===== src/rtl/jk_bank_scheduler_if.sv =====
// Command/readback bundle between two requesters, the scheduler and one JK register bank.
// master = requesters plus bank readback side, slave = the scheduler.
interface jk_bank_scheduler_if #(
    parameter int WIDTH     = 4,
    parameter int ERR_CNT_W = 8
);
    logic                 a_valid;
    logic [1:0]           a_cmd;
    logic [WIDTH-1:0]     a_mask;
    logic                 a_ready;
    logic                 b_valid;
    logic [1:0]           b_cmd;
    logic [WIDTH-1:0]     b_mask;
    logic                 b_ready;
    logic [WIDTH-1:0]     j_out;
    logic [WIDTH-1:0]     k_out;
    logic [WIDTH-1:0]     q_in;
    logic                 busy;
    logic                 done;
    logic                 done_id;
    logic                 err;
    logic [ERR_CNT_W-1:0] err_count;

    modport master (
        output a_valid, a_cmd, a_mask, b_valid, b_cmd, b_mask, q_in,
        input  a_ready, b_ready, j_out, k_out, busy, done, done_id, err, err_count
    );

    modport slave (
        input  a_valid, a_cmd, a_mask, b_valid, b_cmd, b_mask, q_in,
        output a_ready, b_ready, j_out, k_out, busy, done, done_id, err, err_count
    );
endinterface


===== src/rtl/jk_bank_scheduler.sv =====
// Round-robin scheduler for one shared JK bank: grant (T), drive J/K (T+1), verify Q (T+2), report (T+3).
// Ready only in IDLE; nothing is queued, a requester not granted simply retries.
module jk_bank_scheduler #(
    parameter int WIDTH     = 4,
    parameter int ERR_CNT_W = 8
) (
    input  logic                 clk,
    input  logic                 rst,
    jk_bank_scheduler_if.slave   bus
);
    typedef enum logic [1:0] {IDLE = 2'd0, APPLY = 2'd1, CHECK = 2'd2} state_t;

    state_t               state_q;
    logic                 rr_q;        // 0: A has priority, 1: B has priority
    logic                 id_q;
    logic [WIDTH-1:0]     j_q, k_q;
    logic [WIDTH-1:0]     exp_q;
    logic                 done_q, done_id_q, err_q;
    logic [ERR_CNT_W-1:0] err_count_q;

    logic                 a_rdy, b_rdy;
    logic [1:0]           sel_cmd;
    logic [WIDTH-1:0]     sel_mask;
    logic [WIDTH-1:0]     j_d, k_d, exp_d;
    logic [ERR_CNT_W-1:0] err_count_d;
    logic                 mismatch;

    assign a_rdy = (state_q == IDLE) & bus.a_valid & (~bus.b_valid | ~rr_q);
    assign b_rdy = (state_q == IDLE) & bus.b_valid & (~bus.a_valid |  rr_q);

    assign sel_cmd  = b_rdy ? bus.b_cmd  : bus.a_cmd;
    assign sel_mask = b_rdy ? bus.b_mask : bus.a_mask;

    // cmd[1] is J, cmd[0] is K; the latched J/K pair is the latched command and mask.
    assign j_d = sel_mask & {WIDTH{sel_cmd[1]}};
    assign k_d = sel_mask & {WIDTH{sel_cmd[0]}};

    // Characteristic JK equation applied to the Q sampled at the handshake.
    assign exp_d = (j_d & ~bus.q_in) | (~k_d & bus.q_in);

    assign mismatch    = (bus.q_in != exp_q);
    assign err_count_d = (&err_count_q) ? err_count_q : err_count_q + 1'b1;

    always_ff @(posedge clk) begin
        if (rst) begin
            state_q     <= IDLE;
            rr_q        <= 1'b0;
            id_q        <= 1'b0;
            j_q         <= '0;
            k_q         <= '0;
            exp_q       <= '0;
            done_q      <= 1'b0;
            done_id_q   <= 1'b0;
            err_q       <= 1'b0;
            err_count_q <= '0;
        end else begin
            done_q <= 1'b0;
            err_q  <= 1'b0;
            j_q    <= '0;
            k_q    <= '0;
            case (state_q)
                IDLE: begin
                    if (a_rdy | b_rdy) begin
                        j_q     <= j_d;
                        k_q     <= k_d;
                        exp_q   <= exp_d;
                        id_q    <= b_rdy;
                        rr_q    <= ~b_rdy;
                        state_q <= APPLY;
                    end
                end
                APPLY: state_q <= CHECK;
                CHECK: begin
                    done_q    <= 1'b1;
                    done_id_q <= id_q;
                    err_q     <= mismatch;
                    if (mismatch) err_count_q <= err_count_d;
                    state_q   <= IDLE;
                end
                default: state_q <= IDLE;
            endcase
        end
    end

    assign bus.a_ready   = a_rdy;
    assign bus.b_ready   = b_rdy;
    assign bus.j_out     = j_q;
    assign bus.k_out     = k_q;
    assign bus.busy      = (state_q != IDLE);
    assign bus.done      = done_q;
    assign bus.done_id   = done_id_q;
    assign bus.err       = err_q;
    assign bus.err_count = err_count_q;
endmodule


===== src/flat_wrapper.sv =====
// flat-port wrapper written by rule: the top's interface ports become plain ports
module jk_bank_scheduler_flat 
#(
    parameter int WIDTH     = 4,
    parameter int ERR_CNT_W = 8
)
  (clk, rst, bus_a_valid, bus_a_cmd, bus_a_mask, bus_b_valid, bus_b_cmd, bus_b_mask, bus_q_in, bus_a_ready, bus_b_ready, bus_j_out, bus_k_out, bus_busy, bus_done, bus_done_id, bus_err, bus_err_count);
  jk_bank_scheduler_if #(.WIDTH(WIDTH), .ERR_CNT_W(ERR_CNT_W)) bus_i ();
  input  logic clk;
  input  logic rst;
  input wire logic [$bits(bus_i.a_valid)-1:0] bus_a_valid;
  input wire logic [$bits(bus_i.a_cmd)-1:0] bus_a_cmd;
  input wire logic [$bits(bus_i.a_mask)-1:0] bus_a_mask;
  input wire logic [$bits(bus_i.b_valid)-1:0] bus_b_valid;
  input wire logic [$bits(bus_i.b_cmd)-1:0] bus_b_cmd;
  input wire logic [$bits(bus_i.b_mask)-1:0] bus_b_mask;
  input wire logic [$bits(bus_i.q_in)-1:0] bus_q_in;
  output wire logic [$bits(bus_i.a_ready)-1:0] bus_a_ready;
  output wire logic [$bits(bus_i.b_ready)-1:0] bus_b_ready;
  output wire logic [$bits(bus_i.j_out)-1:0] bus_j_out;
  output wire logic [$bits(bus_i.k_out)-1:0] bus_k_out;
  output wire logic [$bits(bus_i.busy)-1:0] bus_busy;
  output wire logic [$bits(bus_i.done)-1:0] bus_done;
  output wire logic [$bits(bus_i.done_id)-1:0] bus_done_id;
  output wire logic [$bits(bus_i.err)-1:0] bus_err;
  output wire logic [$bits(bus_i.err_count)-1:0] bus_err_count;
  assign bus_i.a_valid = bus_a_valid;
  assign bus_i.a_cmd = bus_a_cmd;
  assign bus_i.a_mask = bus_a_mask;
  assign bus_i.b_valid = bus_b_valid;
  assign bus_i.b_cmd = bus_b_cmd;
  assign bus_i.b_mask = bus_b_mask;
  assign bus_i.q_in = bus_q_in;
  assign bus_a_ready = bus_i.a_ready;
  assign bus_b_ready = bus_i.b_ready;
  assign bus_j_out = bus_i.j_out;
  assign bus_k_out = bus_i.k_out;
  assign bus_busy = bus_i.busy;
  assign bus_done = bus_i.done;
  assign bus_done_id = bus_i.done_id;
  assign bus_err = bus_i.err;
  assign bus_err_count = bus_i.err_count;
  jk_bank_scheduler #(.WIDTH(WIDTH), .ERR_CNT_W(ERR_CNT_W)) u_core (.clk(clk), .rst(rst), .bus(bus_i));
endmodule

===== config.mk =====
export PLATFORM = asap7
export DESIGN_NAME = jk_bank_scheduler_flat
export DESIGN_NICKNAME = d
export VERILOG_FILES = /design/src/rtl/jk_bank_scheduler_if.sv /design/src/rtl/jk_bank_scheduler.sv /design/src/flat_wrapper.sv
export SDC_FILE = /design/constraint.sdc
export NUM_CORES = 1
export LEC_CHECK = 0
export ABC_AREA = 1
export BUFFER_PORTS_ARGS = -buffer_cell BUFx4_ASAP7_75t_R
export CORE_UTILIZATION = 49
export CORNER = TC
export DETAILED_ROUTE_END_ITERATION = 10
export PLACE_DENSITY = 0.78
export SLEW_MARGIN = 20
export SYNTH_ARGS = -nofsm -noshare
export SYNTH_HDL_FRONTEND = slang
export SYNTH_SLANG_ARGS = --single-unit

===== constraint.sdc =====
# times in ps, capacitances in fF
create_clock -name clk -period 210 [get_ports clk]
set_input_delay 21 -clock clk [delete_from_list [all_inputs] [get_ports clk]]
set_output_delay 21 -clock clk [all_outputs]
set_load 2 [all_outputs]

==> run_results.csv, run 1 <==
group,metric,value,unit
floorplanning,die_x,8.86,um
pwr,ir_drop,3.21,mV
pwr,total_power,0.380,mW
place,port_buffers,41,
worst_setup_path,start_kind,"flip-flop",
routing,wl,410,um
routing,wl_m2,157,um
finish,regArea,7.87,um2
clock_network,cts_tree,"done",
pwr,p_per_area,11000,mW/mm2
worst_setup_path,crit_fanout,5,
timing,hold_viol,0,
yosys,synth_top_cell_by_area,"DFFHQNx1",
yosys,avgSynthCellArea,0.127,um2
routing,vias,1701,
clock_network,clk_latency,51,ps
finish,drive_gt1_share,52.9,%
finish,area.growth.synth_to_final,49.9,%
timing,min_period_over_period,112,%
routing,drtIter0Drc,12,
global_routing,track_usage,6.94,%
yosys,synth_top_area_share,34.2,%
timing,fmax,4.27,GHz
pwr,pwr-share-clk,16.9,%
finish,n_antenna_cell,0,
yosys,ys_types,27,
clock_network,cts_buffers,3,
yosys,ys_seq_area_share,34.2,%
finish,nNetsFinal,293,
global_routing,grt_pass1_vias,1755,
finish,fill_cells,228,
finish,multi_input_area,13.5,um2
pwr,leakage,35.0,nW
floorplanning,core_area,45.9,um2
floorplanning,initial_core_util,50.2,%
routing,wl_m3,193,um
yosys,ys_warn_count,1,
place,place.gp.congestion,0.491,
floorplanning,rows,25,
floorplanning,die_area,78.4,um2
worst_setup_path,path_class,"reg2reg",
pwr,power.share.sequential,44.4,%
yosys,synth_cells,182,
routing,post-route-drc-count,0,
clock_network,clockRootBuffer,"BUFx2",
clock_network,cts_buffer_depth,2,
worst_setup_path,arrival,277,ps
clock_network,clock-sinks,27,
timing,relSlewSlack,83.8,%
run_status,failed_checks,"negative setup slack",
floorplanning,ios,42,
worst_setup_path,crit_path_end_kind,"flip-flop",
routing,routed_wire_length_per_instance,1.27,um
timing,grt_setup_unrepaired,"true",
yosys,synthesis.nets,202,
min_path,hold_path_class,"in2reg",
floorplanning,fp.dieH,8.86,um
routing,ant_nets,0,
timing,drv_slew,0,
pwr,share_comb_of_total_power,38.7,%
clock_network,clkTransAtPathRegs,45,ps
place,place.detailed.hpwl,326,um
timing,finalCriticalPeriod,234,ps
flow_run,drv_cap,0,
yosys,synth_seq_cells,27,
timing,setup_tns,-326,ps
routing,wl_m4,32,um
routing,vias_per_cell,5.28,
worst_setup_path,critPathRequiredTime,253,ps
yosys,ys_top_cells_by_area,"DFFHQNx1 (34%), OAI21x1 (9.1%), AOI21x1 (8.1%)",
pwr,p_switching,0.120,mW
run_status,status,"finished with violations",
routing,dr.pass1.iters,2,
timing,setup_viol,24,
global_routing,grt_max_degree,15,
timing,setup_slack,-24.3,ps
global_routing,grt_first_pass_wirelength,708,um
timing,clock_skew,4.36,ps
timing,tightestPinTransition,51.7,ps
yosys,synth_area,23.0,um2
global_routing,grt-ovfl-total,0,
clock_network,cts_max_level,1,
pwr,swShare,31.6,%
place,dp_slack,-15.6,ps
pwr,intPower,0.260,mW
==> flip-flops by register name (all words and copies together), names as in the netlist <==
name                  flops
u_core.rr_q               1
u_core.bus.err_count      8
u_core.bus.k_out          4
u_core.bus.done_id        1
u_core.bus.j_out          4
u_core.state_q            2
u_core.bus.done           1
u_core.exp_q              4
u_core.id_q               1
u_core.bus.err            1
==> power groups by stage <==
| stage | Sequential [mW] | Clock (mW) | Combinational (mW) |
|---|---|---|---|
| 3_3_place_gp | 0.176 | 0 | 0.127 |
| 2_1_floorplan | 0.176 | 0 | 0.0803 |
| 4_1_cts | 0.169 | 0.0657 | 0.144 |
| 6_report | 0.169 | 0.0641 | 0.147 |
| 3_5_place_dp | 0.176 | 0 | 0.127 |
| 5_1_grt | 0.170 | 0.0693 | 0.153 |
==> what timing repair did <==
action / in CTS / in global routing
endpoints found under the setup margin: 24 / 30
pin swaps: 19 / 13
resized for setup: 23 / 7
hold buffers: 6 / 0
setup buffers: 11 / 4
hold endpoints to repair: 12 / 0
==> placed cells by master, fill, tap and decap left out, drive strengths merged <==
master / Yosys / layout
BUF: 3 / 93
INV: 44 / 44
DFFHQN: 27 / 27
OAI21: 18 / 18
NOR2: 17 / 17
AOI21: 16 / 16
NAND2: 15 / 15
AO21: 9 / 9
AND2: 8 / 8
XOR2: 6 / 6
NAND3: 6 / 6
NOR3: 5 / 5
XNOR2: 4 / 4
OA21: 2 / 2
OA211: 1 / 1
AND3: 1 / 1
==> routing by layer <==
metal / part of all wire (%) / track usage (%) / up-vias
M3: 47 / 14.0 / 75
M1: - / - / 735
M2: 38 / 14.6 / 858
M5: 6.6 / 3.05 / 2
M6: 0 / 0 / 0
M4: 7.8 / 2.11 / 31
M7: 0 / 0 / -
==> synth_stat cells <==
master    number
OA21x2         2
INVx5          1
NOR2x1        14
NAND3x1        6
BUFx2          1
XNOR2x2        4
NOR3x2         1
INVx3          1
INVx6          1
NAND2x2        1
AND3x1         1
BUFx6f         1
AOI21x1       16
NOR2x2         3
NOR3x1         4
AND2x2         3
INVx2          3
INVx1         37
AND2x4         5
OA211x2        1
NAND2x1       14
OAI21x1       18
AO21x1         9
BUFx3          1
DFFHQNx1      27
XOR2x2         6
INVx4          1
==> stage by stage <==
step,hold WS [ps],cells,cell area (um2),utilization [%]
detailed placement,53.4,297,31.3,68.3
CTS,5.56,318,33.9,73.8
global route,3.73,322,34.5,75.2
finish,6.01,322,34.5,75.2
floorplan,23.4,182,23.2,-
global placement,52.3,297,31.3,68.3
==> worst max-delay path: stages, from the launching register on <==
cell,delay (ps)
DFFHQNx1,66
INVx2,15
OAI21x1,17
BUFx3,24
BUFx6f,19
OAI21x1,18
NAND2x2,19
NOR2x1,21
AOI21x1,14
AOI21x1,12
==> worst paths after layout <==
check / start / endpoint / slack [ps] / cells past startpoint
worst min-delay path: bus_q_in[2] / u_core.exp_q[2]$_SDFFE_PP0P_ / 6 / 4
worst max-delay path: u_core.rr_q$_SDFFE_PP0P_ / u_core.exp_q[1]$_SDFFE_PP0P_ / -24 / 9
worst min register to register: u_core.id_q$_SDFFE_PP0P_ / u_core.bus.done_id$_SDFFE_PP0P_ / 65 / 2
worst max register to register: u_core.rr_q$_SDFFE_PP0P_ / u_core.exp_q[1]$_SDFFE_PP0P_ / -24 / 9
==> area by class of cell <==
type,instances,share of cell area [%]
clock buffers,4,0.845
inverters,44,6.50
multi-input cells,108,39.2
flip-flops and latches,27,22.8
well taps,50,4.22
repair buffers,89,26.4
==> kinds of logic (layout without fill, tap and decap cells) <==
logic type	Yosys count	in the layout	synth area share [%]
flip-flops	27	27	34.2
AND/OR/NAND/NOR	52	52	26.1
XOR/XNOR	10	10	6.96
buffers and inverters	47	137	10.8
AO/OA/AOI/OAI	46	46	22.0
(Power assumes the default switching activity.)
==> run 2: changes to the inputs <==
--- a/config.mk
+++ b/config.mk
@@ -7,10 +7,11 @@
 export LEC_CHECK = 0
 export ABC_AREA = 1
 export BUFFER_PORTS_ARGS = -buffer_cell BUFx4_ASAP7_75t_R
-export CORE_UTILIZATION = 49
+export CORE_UTILIZATION = 50
 export CORNER = TC
 export DETAILED_ROUTE_END_ITERATION = 10
-export PLACE_DENSITY = 0.78
+export HOLD_SLACK_MARGIN = 5.0
+export PLACE_DENSITY = 0.77
 export SLEW_MARGIN = 20
 export SYNTH_ARGS = -nofsm -noshare
 export SYNTH_HDL_FRONTEND = slang
==> constraint.sdc (replaced) <==
# times in ps, capacitances in fF
create_clock -name clk -period 240 [get_ports clk]
set_input_delay 24 -clock clk [delete_from_list [all_inputs] [get_ports clk]]
set_output_delay 24 -clock clk [all_outputs]
set_load 2 [all_outputs]
==> run 2 against run 1 <==
Against the previous run:
- the flow now finishes without violations
- total power shrank 15%
- maximum frequency shrank 0.63%
- die area shrank 1.6%
- count of clock-buffer cells in the layout is the same
- sequential share of layout area grew 2.7 points
- sequential cell count is the same
- final area shrank 11%
- non-clock buffer count shrank 30
- sequential power shrank 12%
- critical endpoint is now u_core.exp_q[2]$_SDFFE_PP0P_
- largest cell class unchanged
- largest power group unchanged
==> run_results.csv, run 2 (same netlist as run 1, synthesis figures left out) <==
group,metric,value,unit
timing,hold_viol,0,
global_routing,track_usage,6.71,%
finish,n_antenna_cell,0,
routing,drtIter0Drc,14,
timing,relSlewSlack,75.4,%
clock_network,cts_max_level,1,
routing,vias,1562,
finish,drive_gt1_share,42.1,%
pwr,p_switching,0.0999,mW
worst_setup_path,crit_chain,"AND2x4, BUFx3, NAND3x1, NAND2x2, NOR2x1, AOI21x1, AOI21x1",
finish,nNetsFinal,263,
finish,final_cells,290,
worst_setup_path,critPathRequiredTime,278,ps
global_routing,grt_max_degree,16,
pwr,power.share.sequential,45.7,%
routing,wl_m4,27,um
worst_setup_path,crit_fanout,6,
clock_network,clkTransAtPathRegs,45,ps
worst_setup_path,slowest_stage,"DFFHQNx1",
timing,grt_setup_unrepaired,"true",
worst_setup_path,start_kind,"flip-flop",
place,place.gp.congestion,0.533,
pwr,pwr-share-clk,21.7,%
routing,vias_per_cell,5.39,
global_routing,top_usage_layer,"M2",
clock_network,cts_tree,"done",
global_routing,grt_pass1_vias,1552,
timing,clock_skew,4.45,ps
routing,wl,403,um
finish,area.growth.synth_to_final,33.8,%
timing,min_period_over_period,98.2,%
timing,tightestPinTransition,78.8,ps
routing,routed_wire_length_per_instance,1.39,um
run_status,status,"finished clean",
finish,largest_register_ff_count,8,
pwr,leakage,28.5,nW
place,place.detailed.hpwl,329,um
clock_network,cts_buffer_depth,2,
pwr,intPower,0.224,mW
routing,post-route-drc-count,0,
timing,fmax,4.24,GHz
floorplanning,fp.dieH,8.79,um
pwr,ir_drop,3.10,mV
finish,final_common_cell,"BUFx4",
floorplanning,initial_core_util,52.7,%
clock_network,cts_buffers,3,
global_routing,use_m4,1.98,%
place,dp.cells,274,
timing,drv_slew,0,
floorplanning,core_area,43.7,um2
global_routing,grt_first_pass_wirelength,676,um
worst_setup_path,critPathMaxStageDelay,68,ps
floorplanning,die_x,8.79,um
finish,mostFrequentLayoutCells,"BUFx4 (40), INVx1 (37), DFFHQNx1 (27), OAI21x1 (18), AOI21x1 (16)",
finish,final_util,70.5,%
clock_network,clockRootBuffer,"BUFx2",
pwr,share_comb_of_total_power,32.6,%
finish,fill_cells,245,
timing,hold_slack,9.10,ps
floorplanning,die_area,77.2,um2
worst_setup_path,arrival,274,ps
worst_setup_path,crit_path_end_kind,"flip-flop",
routing,wl_m3,198,um
pwr,swShare,30.9,%
worst_setup_path,path_class,"reg2reg",
floorplanning,rows,24,
global_routing,use_m3,13.1,%
floorplanning,ios,42,
global_routing,use_m2,14.6,%
global_routing,grt-ovfl-total,0,
min_path,hold_path_class,"in2reg",
timing,setup_viol,0,
routing,wl_m2,157,um
timing,finalCriticalPeriod,236,ps
routing,dr.pass1.iters,3,
pwr,p_per_area,10500,mW/mm2
place,port_buffers,41,
clock_network,clk_latency,51,ps
routing,ant_nets,0,
worst_setup_path,crit_top_cell,"AOI21x1",
flow_run,drv_cap,0,
clock_network,clock-sinks,27,
-- run 2: changes by cell type in the layout (fill, tap and decap cells not counted), moves of 2 or more --
cell,previous run,this run
BUFx2,10,8
BUFx3,30,10
BUFx4,37,40
BUFx6f,14,3
INVx1,34,37
INVx2,5,3
NAND2x1,6,10
NAND2x2,9,5
NOR2x1,10,14
NOR2x2,7,3
-- run 2: repair_timing --
action	4_1_cts	5_1_grt
gates resized for setup	0	9
hold endpoints to repair	12	0
endpoints found under the setup margin	0	16
setup buffers	0	7
hold buffers	5	0
-- run 2: per-layer routing --
metal  up-vias  part of all wire (%)
M7           -                     0
M6           0                     0
M5           0                   4.7
M4          18                   6.7
M3          68                    49
M2         801                    39
M1         675                     -
-- run 2: stage by stage --
| step | setup slack, ps | area, um2 | TNS, ps | total power [mW] |
|---|---|---|---|---|
| finish | 4.22 | 30.8 | 0 | 0.324 |
| global route | -5.55 | 30.8 | -11.3 | 0.333 |
| CTS | 2.20 | 29.7 | 0 | 0.315 |
| detailed placement | 6.97 | 28.9 | 0 | 0.249 |
| global placement | 9.31 | 28.9 | 0 | 0.248 |
| floorplan | 4.76 | 23.0 | 0 | 0.224 |
-- run 2: path summary, 6_finish.rpt --
check,endpoint,slack (ps),depth (start not counted),startpoint
max,u_core.exp_q[2]$_SDFFE_PP0P_,4,7,u_core.state_q[1]$_SDFFE_PP0P_
min,u_core.exp_q[3]$_SDFFE_PP0P_,9,4,bus_q_in[3]
max reg2reg,u_core.exp_q[2]$_SDFFE_PP0P_,4,7,u_core.state_q[1]$_SDFFE_PP0P_
min reg2reg,u_core.state_q[1]$_SDFFE_PP0P_,62,2,u_core.state_q[0]$_SDFFE_PP0P_
-- run 2: worst max-delay path, delay by kind of cell (launching register included) --
| kind | cells | cell delay, ps |
|---|---|---|
| buffers and inverters | 1 | 27 |
| AO/OA/AOI/OAI | 2 | 27 |
| AND/OR/NAND/NOR | 4 | 99 |
| flip-flops | 1 | 68 |
-- run 2: power by group through the flow --
stage               Clock [mW]  Sequential, mW  Combinational (mW)
floorplan                    0           0.154              0.0697
global placement             0           0.154              0.0934
detailed placement           0           0.154              0.0946
CTS                     0.0708           0.148              0.0961
global route            0.0741           0.148               0.110
finish                  0.0701           0.148               0.106
-- run 2: final cells by class --
class,count,area [um2],area share (%)
Tap cell,48,1.40,4.54
Clock buffer,4,0.423,1.37
Inverter,44,2.19,7.10
Sequential cell,27,7.87,25.5
Timing Repair Buffer,59,5.88,19.1
Multi-Input combinational cell,108,13.1,42.4
==> run 3: changes to the inputs <==
--- a/config.mk
+++ b/config.mk
@@ -7,11 +7,11 @@
 export LEC_CHECK = 0
 export ABC_AREA = 1
 export BUFFER_PORTS_ARGS = -buffer_cell BUFx4_ASAP7_75t_R
-export CORE_UTILIZATION = 50
+export CORE_UTILIZATION = 49
 export CORNER = TC
 export DETAILED_ROUTE_END_ITERATION = 10
 export HOLD_SLACK_MARGIN = 5.0
-export PLACE_DENSITY = 0.77
+export PLACE_DENSITY = 0.78
 export SLEW_MARGIN = 20
 export SYNTH_ARGS = -nofsm -noshare
 export SYNTH_HDL_FRONTEND = slang
==> constraint.sdc (replaced) <==
# times in ps, capacitances in fF
create_clock -name clk -period 200 [get_ports clk]
set_input_delay 20 -clock clk [delete_from_list [all_inputs] [get_ports clk]]
set_output_delay 20 -clock clk [all_outputs]
set_load 2 [all_outputs]
==> run 3 against run 2 <==
Against the previous run:
- the run now ends with negative setup slack unresolved
- sequential power grew 20%
- core utilization grew 12 points
- clock power shrank 3.6%
- clock skew is essentially flat
- register-to-register slack lost 45 ps
- critical path type unchanged
- largest cell class unchanged
- highest routed layer unchanged
==> run_results.csv, run 3 (same netlist as run 1, synthesis figures left out) <==
group,metric,value,unit
finish,final_util,82.0,%
routing,vias,1888,
pwr,share_comb_of_total_power,42.5,%
timing,relSlewSlack,82.5,%
timing,tightestPinTransition,56.0,ps
pwr,power.share.sequential,41.7,%
pwr,ir_drop,3.44,mV
clock_network,cts_tree,"done",
pwr,intPower,0.290,mW
pwr,total_power,0.426,mW
floorplanning,initial_core_util,50.2,%
finish,n_antenna_cell,0,
finish,largest_register_ff_count,8,
timing,setup_slack,-40.5,ps
min_path,hold_path_class,"in2reg",
clock_network,cts_max_level,1,
timing,clock_skew,4.43,ps
timing,finalCriticalPeriod,241,ps
worst_setup_path,arrival,280,ps
global_routing,grt_max_degree,15,
routing,dr.pass1.iters,2,
floorplanning,die_area,78.4,um2
finish,nNetsFinal,317,
worst_setup_path,critPathTopFamily,"compound AO/OA/AOI/OAI gates",
floorplanning,core_area,45.9,um2
floorplanning,die_x,8.86,um
timing,drv_slew,0,
clock_network,clockRootBuffer,"BUFx2",
place,place.gp.congestion,0.493,
timing,grt_setup_unrepaired,"true",
run_status,failed_checks,"negative setup slack",
timing,hold_slack,11.7,ps
pwr,p_switching,0.136,mW
routing,vias_per_cell,5.46,
floorplanning,fp.dieH,8.86,um
timing,fmax,4.16,GHz
finish,mostFrequentLayoutCells,"BUFx3 (51), BUFx4 (35), INVx1 (31), DFFHQNx1 (27)",
finish,area.growth.synth_to_final,63.5,%
routing,ant_nets,0,
place,place.detailed.hpwl,337,um
timing,min_period_over_period,120,%
timing,hold_viol,0,
clock_network,cts_buffer_depth,2,
pwr,pwr-share-clk,15.9,%
routing,post-route-drc-count,0,
floorplanning,ios,42,
global_routing,track_usage,7.95,%
worst_setup_path,critPathRequiredTime,240,ps
clock_network,cts_buffers,3,
pwr,swShare,32.0,%
routing,drtIter0Drc,26,
timing,setup_viol,26,
global_routing,grt_first_pass_wirelength,808,um
worst_setup_path,critPathMaxStageDelay,69,ps
place,port_buffers,41,
global_routing,grt-ovfl-total,0,
pwr,leakage,39.9,nW
clock_network,clkTransAtPathRegs,44,ps
worst_setup_path,start_kind,"flip-flop",
flow_run,drv_cap,0,
clock_network,clock-sinks,27,
routing,wl,514,um
worst_setup_path,slowest_stage,"DFFHQNx1",
global_routing,grt_pass1_vias,1879,
finish,final_common_cell,"BUFx3",
floorplanning,rows,25,
worst_setup_path,crit_path_end_kind,"flip-flop",
worst_setup_path,path_class,"reg2reg",
clock_network,clk_latency,52,ps
finish,drive_gt1_share,59.5,%
worst_setup_path,crit_fanout,6,
worst_setup_path,critPathBufInv,3,
run_status,status,"finished with violations",
routing,routed_wire_length_per_instance,1.49,um
pwr,p_per_area,11300,mW/mm2
worst_setup_path,crit_chain,"AND2x4, INVx6, BUFx12f, AO21x2, BUFx2, AO21x1, AOI21x1",
[run 3: timing repair]
action / 4_1_cts / 5_1_grt
pin swaps: 20 / 5
setup buffers: 23 / 11
gates cloned: 0 / 1
hold buffers: 6 / 0
endpoints found under the hold margin: 12 / 0
gates resized for setup: 39 / 7
endpoints found under the setup margin: 31 / 31
[run 3: per-stage QoR]
| stage | setup WS, ps | instance area [um2] | setup TNS, ps | std cells |
|---|---|---|---|---|
| final | -40.5 | 37.7 | -773 | 346 |
| after global routing | -45.7 | 37.7 | -905 | 346 |
| after CTS | -32.9 | 36.4 | -628 | 334 |
| after detailed placement | -26.9 | 31.7 | -434 | 301 |
| after global placement | -24.9 | 31.7 | -406 | 301 |
| after floorplan | -31.8 | 23.2 | -553 | 182 |
[run 3: worst paths after layout]
| path | from | depth (start not counted) | slack (ps) | to |
|---|---|---|---|---|
| setup reg to reg | u_core.state_q[0]$_SDFFE_PP0P_ | 7 | -41 | u_core.exp_q[2]$_SDFFE_PP0P_ |
| hold / removal | rst | 4 | 12 | u_core.exp_q[0]$_SDFFE_PP0P_ |
| setup / recovery | u_core.state_q[0]$_SDFFE_PP0P_ | 7 | -41 | u_core.exp_q[2]$_SDFFE_PP0P_ |
| hold reg to reg | u_core.bus.err_count[7]$_SDFFE_PP0P_ | 1 | 67 | u_core.bus.err_count[7]$_SDFFE_PP0P_ |
[run 3: worst min-delay path: cells and delay by family]
family / cells / cell delay (ps)
buf+inv: 2 / 39
compound gates: 2 / 25
[run 3: cell type report]
class,count,area [um2]
Timing Repair Buffer,113,11.5
Clock buffer,4,0.292
Fill cell,182,8.27
Tap cell,50,1.46
Sequential cell,27,7.87
Multi-Input combinational cell,108,14.2
Inverter,44,2.30
[run 3: power groups by stage]
stage	Combinational (mW)	Sequential, mW	Clock (mW)
CTS	0.169	0.178	0.0682
detailed placement	0.133	0.185	0
global placement	0.133	0.185	0
finish	0.181	0.178	0.0676
global route	0.187	0.178	0.0728
floorplan	0.0846	0.185	0
[run 3: layer usage]
layer	track usage [%]	wire (um)	vias to the layer above
M2	17.8	186	978
M6	0	0	0
M5	1.88	17	0
M3	16.5	267	104
M1	-	-	779
M4	2.06	43	27
M7	0	0	-
